**config.mk**
```make
export PLATFORM = ihp-sg13g2
export DESIGN_NAME = store_buffer
export DESIGN_NICKNAME = d
export VERILOG_FILES = /design/src/rtl/mem_pkg.sv /design/src/rtl/sb_match.sv /design/src/rtl/store_buffer.sv
export SDC_FILE = /design/constraint.sdc
export NUM_CORES = 1
export LEC_CHECK = 0
export BUFFER_PORTS_ARGS = -buffer_cell sg13g2_buf_2
export CORE_ASPECT_RATIO = 1.2
export CORE_MARGIN = 20
export CORE_UTILIZATION = 35
export CTS_BUF_LIST = sg13g2_buf_8
export CTS_CLUSTER_SIZE = 7
export DETAILED_ROUTE_END_ITERATION = 7
export PLACE_DENSITY = 0.59
export SYNTH_ARGS = -nofsm -noshare
export SYNTH_HDL_FRONTEND = slang
export SYNTH_SLANG_ARGS = --single-unit
```
**constraint.sdc**
```tcl
create_clock -name clk_i -period 4.2 [get_ports clk_i]
set_clock_uncertainty 0.05 [all_clocks]
set_input_delay 0.84 -clock clk_i [delete_from_list [all_inputs] [get_ports clk_i]]
set_output_delay 0.84 -clock clk_i [all_outputs]
set_load 0.02 [all_outputs]
```
**src/rtl/mem_pkg.sv**
```systemverilog
// Shared sizing and entry type for the store buffer and its match finder.
package mem_pkg;

    localparam int SB_DEPTH_DEF = 4;
    localparam int SB_ADDR_W    = 32;
    localparam int SB_DATA_W    = 32;
    localparam int SB_PTR_W     = $clog2(SB_DEPTH_DEF);

    typedef struct packed {
        logic [SB_ADDR_W-1:0] addr;
        logic [SB_DATA_W-1:0] data;
    } sb_entry_t;

endpackage

```
**src/rtl/sb_match.sv**
```systemverilog
// Youngest-match finder over the store buffer entries, scanning oldest to youngest.
// STORE_BUF_FWD_EN: when undefined only the hit flag is produced; hit_data_o is tied off.
module sb_match
    import mem_pkg::*;
#(
    parameter int DEPTH = SB_DEPTH_DEF,
    parameter int PTR_W = $clog2(DEPTH)
) (
    input  sb_entry_t             entries_i [DEPTH],
    input  logic [DEPTH-1:0]      valid_i,
    input  logic [PTR_W-1:0]      head_i,
    input  logic [SB_ADDR_W-1:0]  ld_addr_i,
    output logic                  hit_o,
    output logic [SB_DATA_W-1:0]  hit_data_o
);

    logic [PTR_W-1:0] idx;

    // Later (younger) matches overwrite earlier ones, so the youngest wins.
    always_comb begin
        hit_o      = 1'b0;
        hit_data_o = '0;
        idx        = head_i;
        for (int i = 0; i < DEPTH; i++) begin
            idx = head_i + PTR_W'(i);
            if (valid_i[idx] && (entries_i[idx].addr == ld_addr_i)) begin
                hit_o = 1'b1;
`ifdef STORE_BUF_FWD_EN
                hit_data_o = entries_i[idx].data;
`endif
            end
        end
    end

endmodule

```
**src/rtl/store_buffer.sv**
```systemverilog
// Word-granular store buffer: queues stores, drains them on an idle memory port, serves loads.
// STORE_BUF_FWD_EN: defined forwards hit loads; undefined stalls hit loads until the match drains.
module store_buffer
    import mem_pkg::*;
#(
    parameter int DEPTH  = SB_DEPTH_DEF,
    parameter int ADDR_W = SB_ADDR_W,
    parameter int DATA_W = SB_DATA_W
) (
    input  logic              clk_i,
    input  logic              reset_i,
    input  logic              st_valid_i,
    output logic              st_ready_o,
    input  logic [ADDR_W-1:0] st_addr_i,
    input  logic [DATA_W-1:0] st_data_i,
    input  logic              ld_valid_i,
    output logic              ld_ready_o,
    input  logic [ADDR_W-1:0] ld_addr_i,
    output logic              ld_rvalid_o,
    output logic [DATA_W-1:0] ld_rdata_o,
    input  logic              fence_req_i,
    output logic              fence_done_o,
    output logic              MemWrite_o,
    output logic              MemRead_o,
    output logic [ADDR_W-1:0] direccion_o,
    output logic [DATA_W-1:0] escritura_datos_o,
    input  logic [DATA_W-1:0] leer_datos_i
);

    localparam int PTR_W = $clog2(DEPTH);
    localparam int CNT_W = PTR_W + 1;

    sb_entry_t         entries_q [DEPTH];
    logic [PTR_W-1:0]  head_q, head_d;
    logic [PTR_W-1:0]  tail_q, tail_d;
    logic [CNT_W-1:0]  count_q, count_d;
    logic              ld_rvalid_q, ld_rvalid_d;
    logic [DATA_W-1:0] ld_rdata_q, ld_rdata_d;

    logic [DEPTH-1:0]  valid;
    logic              hit;
    logic [DATA_W-1:0] hit_data;
    logic              full, empty, drain_pri;
    logic              push, pop, ld_fire, ld_port;

    always_comb begin
        valid = '0;
        for (int s = 0; s < DEPTH; s++) begin
            valid[s] = CNT_W'(PTR_W'(s) - head_q) < count_q;
        end
    end

    sb_match #(
        .DEPTH (DEPTH),
        .PTR_W (PTR_W)
    ) u_match (
        .entries_i  (entries_q),
        .valid_i    (valid),
        .head_i     (head_q),
        .ld_addr_i  (ld_addr_i),
        .hit_o      (hit),
        .hit_data_o (hit_data)
    );

    always_comb begin
        full      = (count_q == CNT_W'(DEPTH));
        empty     = (count_q == '0);
        // A full buffer or a pending fence hands the port to the drain.
        drain_pri = full || fence_req_i;
`ifdef STORE_BUF_FWD_EN
        ld_ready_o = hit || !(drain_pri && !empty);
`else
        ld_ready_o = !hit && !(drain_pri && !empty);
`endif
        ld_fire    = ld_valid_i && ld_ready_o;
        ld_port    = ld_fire && !hit;
        pop        = !empty && !ld_port;
        st_ready_o = !full && !fence_req_i;
        push       = st_valid_i && st_ready_o;

        MemWrite_o        = pop && !reset_i;
        MemRead_o         = ld_port && !reset_i;
        direccion_o       = '0;
        escritura_datos_o = '0;
        if (MemRead_o) begin
            direccion_o = ld_addr_i;
        end else if (MemWrite_o) begin
            direccion_o       = entries_q[head_q].addr;
            escritura_datos_o = entries_q[head_q].data;
        end

        head_d  = pop  ? head_q + PTR_W'(1) : head_q;
        tail_d  = push ? tail_q + PTR_W'(1) : tail_q;
        count_d = count_q + CNT_W'(push) - CNT_W'(pop);

        ld_rvalid_d = ld_fire;
        ld_rdata_d  = ld_rdata_q;
        if (ld_fire) begin
`ifdef STORE_BUF_FWD_EN
            ld_rdata_d = hit ? hit_data : leer_datos_i;
`else
            ld_rdata_d = leer_datos_i;
`endif
        end

        fence_done_o = fence_req_i && empty;
    end

    always_ff @(posedge clk_i) begin
        if (reset_i) begin
            head_q      <= '0;
            tail_q      <= '0;
            count_q     <= '0;
            ld_rvalid_q <= 1'b0;
            ld_rdata_q  <= '0;
        end else begin
            head_q      <= head_d;
            tail_q      <= tail_d;
            count_q     <= count_d;
            ld_rvalid_q <= ld_rvalid_d;
            ld_rdata_q  <= ld_rdata_d;
        end
    end

    // Entry storage needs no reset; the count alone decides what is live.
    always_ff @(posedge clk_i) begin
        if (push) begin
            entries_q[tail_q] <= '{addr: st_addr_i, data: st_data_i};
        end
    end

    assign ld_rvalid_o = ld_rvalid_q;
    assign ld_rdata_o  = ld_rdata_q;

endmodule

```
; ---- After elaboration in Yosys (flattened, before gate mapping)
; Cells that the tools add are included.
[totals]
output_inout_bits = 102
ff_bits = 296
word_cells = 102
inputBits = 133
[classes]
reduce_logical = 24
n_mux = 31
bitwise = 5
add_sub_neg = 10
magnitude_cmp = 14
eq_ne = 5
[ops]
columns = operator, count
row1 = 64-bit 2-to-1 mux, 9
row2 = 64-bit binary-select mux with 2-bit select, 4
row3 = 256-bit bitwise mux, 1
row4 = 64-bit demux with 2-bit select, 1
row5 = 32-bit == test, 4
row6 = 32-bit 2-to-1 mux, 4
row7 = 3-bit greater-or-equal comparator (second input constant), 5
row8 = 1-bit logical AND, 15
row9 = 2-bit inverter with 3-bit output, 5
row10 = 2-bit by 3-bit less-than comparator with 1-bit output (second input constant), 4
row11 = 3-bit less-than comparator, 4
row12 = 1-bit binary-select mux with 2-bit select, 4
row13 = 1-bit 2-to-1 mux, 8
row14 = 1-bit logical NOT, 7
row15 = 1-bit by 2-bit subtractor with 3-bit output (first input constant), 2
row16 = 2-bit by 2-bit subtractor with 3-bit output (first input constant), 2
row17 = 2-bit by 1-bit adder with 2-bit output (second input constant), 2
row18 = 2-bit adder (second input constant), 2
row19 = 3-bit by 1-bit adder with 3-bit output, 1
row20 = 3-bit == test (second input constant), 1
row21 = 3-bit logical NOT, 1
row22 = 3-bit by 1-bit less-than comparator with 1-bit output (second input constant), 1
row23 = 3-bit by 1-bit subtractor with 3-bit output, 1
row24 = 1-bit logical OR, 1

; ---- Logic depth before layout (Yosys ltp)
; Gate-level depths: netlist (run 1).
[logic_depth]
ltp_word = 19
ltp_mapped = 15
depth_no_buf = 9

; ---- By module
; A second synthesis (run 1) with hierarchy kept.
[hier_totals]
cells_unflattened = 1645
area_unflattened_um2 = 35229.3
[by_module_without_submodules]
columns = mod, seq_area_each_um2, cells_per_inst, area_each_um2, instances
row1 = store_buffer, 14500.7, 994, 25998.5, 1
row2 = sb_match, 0.0, 651, 9230.9, 1

; ---- Least setup slack after synthesis (run 1)
; Ideal clock, no wire load.
[synth_path]
path_type = input to output
from = input port ld_addr_i[19]
to = output port direccion_o[18]
n_path_buf = 4
path_slack_ns = 0.927
t_arrival_ns = 2.383
t_required_ns = 3.310
cell_stages = 13
cell_sequence = buf_1 > inv_1 > xnor2_1 > mux2_1 > or4_1 > nor4_1 > a221oi_1 > and3_2 > buf_8 > nor3_2 > buf_8 > buf_8 > a21o_1
[synth_via]
elab_chain_len = 15
word_cells_on_any_way = 22
classes_between = 4 x eq/ne / 6 x mux / 12 x reduce/logical
[synth_rtl]
columns = item, line
row1 = start: declaration, store_buffer.sv:18  ; input logic [ADDR_W-1:0] ld_addr_i,
row2 = 32-bit == test, sb_match.sv:26  ; if (valid_i[idx] && (entries_i[idx].addr == ld_addr_i)) begin
row3 = 1-bit logical AND, sb_match.sv:26
row4 = 1-bit 2-to-1 mux (3 in series), sb_match.sv:26
row5 = 1-bit 2-to-1 mux (*), sb_match.sv:26
row6 = 1-bit logical NOT (*), "store_buffer.sv:73, store_buffer.sv:76"
row7 = 1-bit logical AND, store_buffer.sv:73  ; ld_ready_o = !hit && !(drain_pri && !empty);
row8 = 1-bit logical AND, store_buffer.sv:75  ; ld_fire = ld_valid_i && ld_ready_o;
row9 = 1-bit logical AND (*), store_buffer.sv:76  ; ld_port = ld_fire && !hit;
row10 = 1-bit logical NOT, store_buffer.sv:77  ; pop = !empty && !ld_port;
row11 = 1-bit logical AND, store_buffer.sv:77
row12 = 1-bit logical AND, store_buffer.sv:81  ; MemWrite_o = pop && !reset_i;
row13 = 32-bit 2-to-1 mux, store_buffer.sv:87  ; end else if (MemWrite_o) begin
row14 = 32-bit 2-to-1 mux (*), store_buffer.sv:85  ; if (MemRead_o) begin
row15 = end: declaration, store_buffer.sv:25  ; output logic [ADDR_W-1:0] direccion_o,
; Mark *: on every way between the ends. The rest lies on a longest branch, timed or not.

; ---- Final worst setup path (run 1)
[layout_path]
from = register head_q[0]
to = output port direccion_o[3]
[layout_via]
elab_chain_len = 19
word_cells_on_any_way = 57
classes_between = 7 x add/sub / 4 x order compare / 4 x eq/ne / 26 x mux / 4 x bitwise / 12 x reduce/logical
[layout_rtl]
columns = item, line
row1 = start: declaration, store_buffer.sv:34  ; logic [PTR_W-1:0] head_q, head_d;
row2 = start signal: assignment, store_buffer.sv:111  ; head_q <= '0;
row3 = start signal: assignment, store_buffer.sv:117  ; head_q <= head_d;
row4 = 2-bit by 1-bit adder with 2-bit output / 2-bit inverter with 3-bit output (equally long branches), "sb_match.sv:25, sb_match.sv:26, store_buffer.sv:88"
row5 = 2-bit inverter with 3-bit output (not written as such) / 64-bit binary-select mux with 2-bit select (equally long branches), "sb_match.sv:26, store_buffer.sv:88"
row6 = 64-bit binary-select mux with 2-bit select / 64-bit 2-to-1 mux (equally long branches), "sb_match.sv:26, store_buffer.sv:88"
row7 = "64-bit 2-to-1 mux, on equally long branches", "sb_match.sv:26, store_buffer.sv:88"
row8 = 64-bit 2-to-1 mux (not written as such) / 32-bit == test (equally long branches), sb_match.sv:26
row9 = 32-bit == test / 1-bit logical AND (equally long branches), sb_match.sv:26
row10 = 1-bit logical AND / 1-bit 2-to-1 mux (equally long branches), sb_match.sv:26
row11 = 1-bit 2-to-1 mux (3 in series), sb_match.sv:26
row12 = 1-bit logical NOT, "store_buffer.sv:73, store_buffer.sv:76"
row13 = 1-bit logical AND, store_buffer.sv:73
row14 = 1-bit logical AND, store_buffer.sv:75
row15 = 1-bit logical AND, store_buffer.sv:76
row16 = 1-bit logical NOT, store_buffer.sv:77
row17 = 1-bit logical AND, store_buffer.sv:77
row18 = 1-bit logical AND, store_buffer.sv:81
row19 = 32-bit 2-to-1 mux, store_buffer.sv:87
row20 = 32-bit 2-to-1 mux (*), store_buffer.sv:85
; Mark *: on every way between the ends. The rest lies on a longest branch, timed or not. The select of a mux whose other input is x is not followed.

==> flow_metrics.env, run 1 <==
export IMPL_start_util=0.355
export IMPL_hold_violations=0
export IMPL_syn_area_per_cell_sq_um=22.6
export IMPL_power_density_nw_per_um2=245
export IMPL_worstRegToRegCells=15
export IMPL_fill_cells=5496
export IMPL_cp_max_fo=8
export IMPL_fin_crit_ps=4020
export IMPL_wire_per_inst_um=37.2
export IMPL_final_nets=2104
export IMPL_reg2reg_slack_ps=1110
export IMPL_track_usage=0.0796
export IMPL_cts_tree="done"
export IMPL_fin_util=0.407
export IMPL_cts_inserted_buffers=52
export IMPL_r2r_end="ld_rdata_o[10]"
export IMPL_syn_cell_area_sq_um=32400
export IMPL_tightest_slew_ps=553
export IMPL_crit_buf_inv=7
export IMPL_vias=12122
export IMPL_place_congestion=0.554
export IMPL_htree_levels=3
export IMPL_antenna_found_initial=0
export IMPL_p_int_mw=6.90
export IMPL_clkTransAtPathRegs_ps=30
export IMPL_fp_dieW_um=318
export IMPL_clock_fmax_ghz=0.249
export IMPL_min_to="entries_q[201]"
export IMPL_worstHoldPathCells=1
export IMPL_seq_area_frac_synth=0.448
export IMPL_status="finished clean"
export IMPL_p_sw_mw=2.20
export IMPL_grt_pass1_vias=13070
export IMPL_area_delta_synth_final_pct=14.7
export IMPL_post_dp_hpwl_mm=59.3
export IMPL_max_stage_delay_ps=270
export IMPL_first_pass_iters=5
export IMPL_syn_inst=1432
export IMPL_crit_path_end_kind="output pin"
export IMPL_cp_top_family="buffers and inverters"
export IMPL_drt_iter0_markers=593
export IMPL_diodes=0
export IMPL_crit_chain="buf_4 -> buf_2 -> buf_2 -> mux4_1 -> xnor2_1 -> nand2_1 -> nor4_2 -> nand4_1 -> or3_1 -> and3_2 -> nor3_2 -> buf_2 -> buf_1 -> buf_1 -> a21o_1 -> buf_2"
export IMPL_clockBufferDepth=3
export IMPL_portBuffers=234
export IMPL_final_common_cell="mux2_1"
export IMPL_synth_ff_type="dfrbpq_1"
export IMPL_taps=0
export IMPL_share_comb_of_total_power=0.278
export IMPL_hold_start="entries_q[201]"
export IMPL_ys_types=36
export IMPL_hp_class="reg -> reg"
export IMPL_fin_crit_sh=0.958
export IMPL_critPathLaunchType="flop"
export IMPL_ir_drop_uv=2510
export IMPL_worstSetupPathType="reg -> out"
export IMPL_drt_metal2_wl_mm=37.9
export IMPL_synth_top_area_share=0.448
export IMPL_dieArea_sq_um=119000
export IMPL_leakage_nw=3590
export IMPL_wl_metal3_mm=33.8
export IMPL_yosys_warnings=1
export IMPL_grt_max_degree=9
export IMPL_slowest_stage="dfrbpq_1"
export IMPL_overflow=0
export IMPL_fin_tns_setup_ps=0
export IMPL_drive_gt1_frac=0.166
export IMPL_clock_sinks=296
export IMPL_core_area_sq_um=91200
export IMPL_synth_top_cells_by_area="dfrbpq_1, mux2_1, mux4_1"
export IMPL_p_seq_frac=0.524
export IMPL_critPathRequiredTime_ps=3310
export IMPL_slew_headroom=0.780
export IMPL_ios=235
export IMPL_die_h_um=373
export IMPL_metal4WireLength_mm=1.82
export IMPL_wirelength_mm=73.5
export IMPL_r2r_start="head_q[0]"
export IMPL_detail_route_antenna_nets=0
export IMPL_most_common_layout_cells="mux2_1, dfrbpq_1, tiehi, buf_2, xnor2_1"
export IMPL_setup_viol=0
export IMPL_vias_per_cell=6.13
export IMPL_arrival_ps=3130
export IMPL_grt_pass1_wl_mm=106
export IMPL_drv_fanout=0
export IMPL_timing_hold_ws_ps=265
export IMPL_cap_violations=0
export IMPL_rsz0062_at_grt="false"
export IMPL_crit_path_start="head_q[0]"
export IMPL_clock_latency_ps=330
export IMPL_p_clk_frac=0.198
export IMPL_clock_root_buffer="buf_8"
export IMPL_fp_row_count=87
export IMPL_drc=0
export IMPL_ys_ff_latch=296
export IMPL_postCtsHoldBufs=0
export IMPL_p_sw_frac=0.242
export IMPL_finalMaxSlewViolations=0
export IMPL_cp_common_cell="buf_2"
export IMPL_synth_largest_area_cell="dfrbpq_1"
-- state kept, by name (all words and copies together) (netlist names) --
signal,cells
count_q,3
entries_q,256
head_q,2
ld_rdata_o,32
ld_rvalid_o,1
tail_q,2
-- power by group through the flow --
stage                     Clock [mW]  Combinational, mW  Sequential, mW
after floorplan                    0               2.07            4.67
after global placement             0               2.50            4.79
after global routing            1.94               2.70            4.82
final                           1.80               2.53            4.77
after CTS                       1.84               2.52            4.77
after detailed placement           0               2.50            4.81
-- metrics by stage --
| step | setup WS, ps | total power, mW | cell area, sq um | instances |
|---|---|---|---|---|
| after floorplan | 927 | 6.73 | 34500 | 1727 |
| final | 177 | 9.10 | 37100 | 1977 |
| after detailed placement | 407 | 7.31 | 35700 | 1916 |
| after CTS | 28.3 | 9.13 | 37100 | 1976 |
| after global placement | 438 | 7.28 | 35700 | 1916 |
| after global routing | 1.04 | 9.47 | 37100 | 1977 |
-- synthesized netlist by cell type (25+ instances only) --
cell type and instances:
mux2_1 384, dfrbpq_1 296, xnor2_1 132, buf_1 125, mux4_1 99, nor3_1 40, inv_1 39, and2_1 38
a21o_1 33, nor2b_1 32, nand4_1 30, buf_2 25, buf_8 25
-- per-layer routing --
layer   track usage  up-vias  part of all wire
Metal5            0        -                 0
Metal4     0.000253        0             0.025
Metal3        0.132      243              0.46
Metal2        0.193     5650              0.52
Metal1            -     6229                 -
-- cells by family (layout without fill, tap and decap cells) --
group	Yosys count	after routing	synth area share
buffers and inverters	225	475	0.0693
muxes	483	483	0.332
DFF	296	296	0.448
xor gates and xnor gates	134	134	0.0601
AOI/OAI and AO/OA	67	67	0.0236
and+or+nand+nor	226	226	0.0670
other	1	296	0.000224
-- how the worst max path moves through the flow --
stage	slack [ps]	cells after the start	endpoint
floorplan	930	13	direccion_o[18]
global placement	440	13	direccion_o[26]
detailed placement	410	14	direccion_o[1]
CTS	30	14	direccion_o[1]
global route	1	16	direccion_o[3]
finish	180	16	direccion_o[3]
-- repair_timing --
item | 4_1_cts | 5_1_grt
setup buffers | 0 | 1
endpoints found under the setup margin | 0 | 48
gates resized for setup | 0 | 13
-- area by class of cell --
type / instances / area [sq um] / area share
clock buffer: 58 / 1370 / 0.0369
clock inverter: 2 / 10.9 / 0.000293
inverter: 40 / 220 / 0.00591
multi-input combinational: 910 / 15600 / 0.421
sequential: 296 / 14500 / 0.391
tie: 296 / 2150 / 0.0579
timing repair buffer: 375 / 3240 / 0.0872
Power figures use the tool's default switching activity.
==> run 2: changes to the inputs <==
- MAX_ROUTING_LAYER: default -> Metal4
- PLACE_DENSITY: 0.59 -> 0.55
==> flow_metrics.env, run 2 (synthesis results as in run 1) <==
export IMPL_core_area_sq_um=91200
export IMPL_first_pass_iters=5
export IMPL_wire_per_inst_um=36.8
export IMPL_share_comb_of_total_power=0.279
export IMPL_drive_gt1_frac=0.163
export IMPL_clock_root_buffer="buf_8"
export IMPL_hold_violations=0
export IMPL_clockBufferDepth=3
export IMPL_p_clk_frac=0.197
export IMPL_place_congestion=0.698
export IMPL_final_common_cell="mux2_1"
export IMPL_clock_fmax_ghz=0.256
export IMPL_overflow=0
export IMPL_most_common_layout_cells="mux2_1, tiehi, dfrbpq_1, buf_2, xnor2_1"
export IMPL_grt_pass1_wl_mm=107
export IMPL_status="finished clean"
export IMPL_cp_max_fo=8
export IMPL_p_sw_mw=2.18
export IMPL_cts_inserted_buffers=52
export IMPL_fp_dieW_um=318
export IMPL_postPlaceCellArea_sq_um=35800
export IMPL_clkTransAtPathRegs_ps=30
export IMPL_wl_metal3_mm=34.0
export IMPL_drt_metal2_wl_mm=37.5
export IMPL_metal4WireLength_mm=1.69
export IMPL_detail_route_antenna_nets=0
export IMPL_area_delta_synth_final_pct=15.0
export IMPL_p_sw_frac=0.240
export IMPL_cap_violations=0
export IMPL_wirelength_mm=73.2
export IMPL_drc=0
export IMPL_cts_tree="done"
export IMPL_drt_iter0_markers=587
export IMPL_clock_sinks=296
export IMPL_setup_viol=0
export IMPL_reg2reg_slack_ps=1310
export IMPL_final_nets=2115
export IMPL_arrival_ps=3010
export IMPL_vias=12163
export IMPL_critPathRequiredTime_ps=3310
export IMPL_crit_path_end_kind="output pin"
export IMPL_clock_latency_ps=330
export IMPL_fill_cells=5507
export IMPL_power_density_nw_per_um2=244
export IMPL_post_dp_hpwl_mm=59.5
export IMPL_dieArea_sq_um=119000
export IMPL_hp_class="reg -> reg"
export IMPL_start_util=0.355
export IMPL_ir_drop_uv=2650
export IMPL_finalMaxSlewViolations=0
export IMPL_rsz0062_at_grt="false"
export IMPL_die_h_um=373
export IMPL_worstSetupPathType="reg -> out"
export IMPL_p_int_mw=6.91
export IMPL_p_seq_frac=0.524
export IMPL_crit_chain="buf_8 -> buf_1 -> buf_4 -> buf_1 -> mux4_1 -> xnor2_1 -> nand4_1 -> nor2_1 -> and3_1 -> a221oi_1 -> nand3_1 -> buf_2 -> nor3_1 -> a21o_1 -> buf_2"
export IMPL_diodes=0
export IMPL_portBuffers=234
export IMPL_slowest_stage="nand3_1"
export IMPL_fin_crit_sh=0.929
export IMPL_track_usage=0.112
export IMPL_tightest_slew_ps=658
export IMPL_vias_per_cell=6.12
export IMPL_leakage_nw=3580
export IMPL_max_stage_delay_ps=370
export IMPL_grt_pass1_vias=13367
export IMPL_ios=235
export IMPL_htree_levels=3
export IMPL_largest_reg_flops=256
export IMPL_finalPower_mw=9.10
export IMPL_critPathLaunchType="flop"
export IMPL_drv_fanout=0
export IMPL_fp_row_count=87
export IMPL_regMostFlops="entries_q"
export IMPL_postCtsHoldBufs=0
export IMPL_taps=0
export IMPL_stdcell_area_sq_um=37200
export IMPL_grt_max_degree=9
export IMPL_fin_crit_ps=3900
export IMPL_slew_headroom=0.738
export IMPL_fin_tns_setup_ps=0
export IMPL_antenna_found_initial=0
-- run 2: cell types whose count changed in the layout (fill, tap and decap cells not counted), sizes merged --
cell / change
buf: +11
-- run 2: cell type report --
cell class              instances  area, sq um  area share
clock buffers                  58         1370      0.0368
tie cells                     296         2150      0.0577
repair buffers                386         3350      0.0899
flip-flops and latches        296        14500       0.390
inverters                      40          220     0.00590
multi-input cells             910        15600       0.420
clock inverters                 2         10.9    0.000293
-- run 2: power by group through the flow --
stage	clock [mW]	sequential [mW]	combinational (mW)
2_1_floorplan	0	4.67	2.07
3_3_place_gp	0	4.79	2.53
3_5_place_dp	0	4.81	2.53
4_1_cts	1.83	4.77	2.55
5_1_grt	1.94	4.82	2.73
6_report	1.79	4.77	2.54
-- run 2: repair_timing --
action	4_1_cts	5_1_grt
endpoints found under the setup margin	0	65
setup buffers	0	3
gates resized for setup	0	7
-- run 2: critical path: cells and delay by family (launching register included) --
kind	cells	cell delay, ps
compound gates	2	320
simple gates	5	810
flops	1	200
mux	1	270
buf+inv	6	970
xor+xnor	1	130
-- run 2: final timing paths --
check                                    start              end  cells past startpoint
worst max register to register       head_q[0]   ld_rdata_o[25]                     15
worst max-delay path                 head_q[0]  direccion_o[22]                     15
worst min-delay path            entries_q[157]   entries_q[157]                      1
worst min register to register  entries_q[157]   entries_q[157]                      1
-- run 2: routing by layer --
| layer | up-vias | global-route usage | share of wire |
|---|---|---|---|
| Metal5 | - | - | 0 |
| Metal4 | 0 | 0 | 0.023 |
| Metal3 | 224 | 0.134 | 0.46 |
| Metal2 | 5660 | 0.194 | 0.51 |
| Metal1 | 6279 | - | - |
-- run 2: through the flow --
stage          hold WS, ps  worst slack, ps  instances  utilization
6_report               267              296       1988        0.408
5_1_grt                276             4.51       1988        0.408
4_1_cts                270             15.1       1985        0.407
3_5_place_dp           260              370       1925        0.392
3_3_place_gp           258              415       1925        0.392
2_1_floorplan          249              927       1727            -
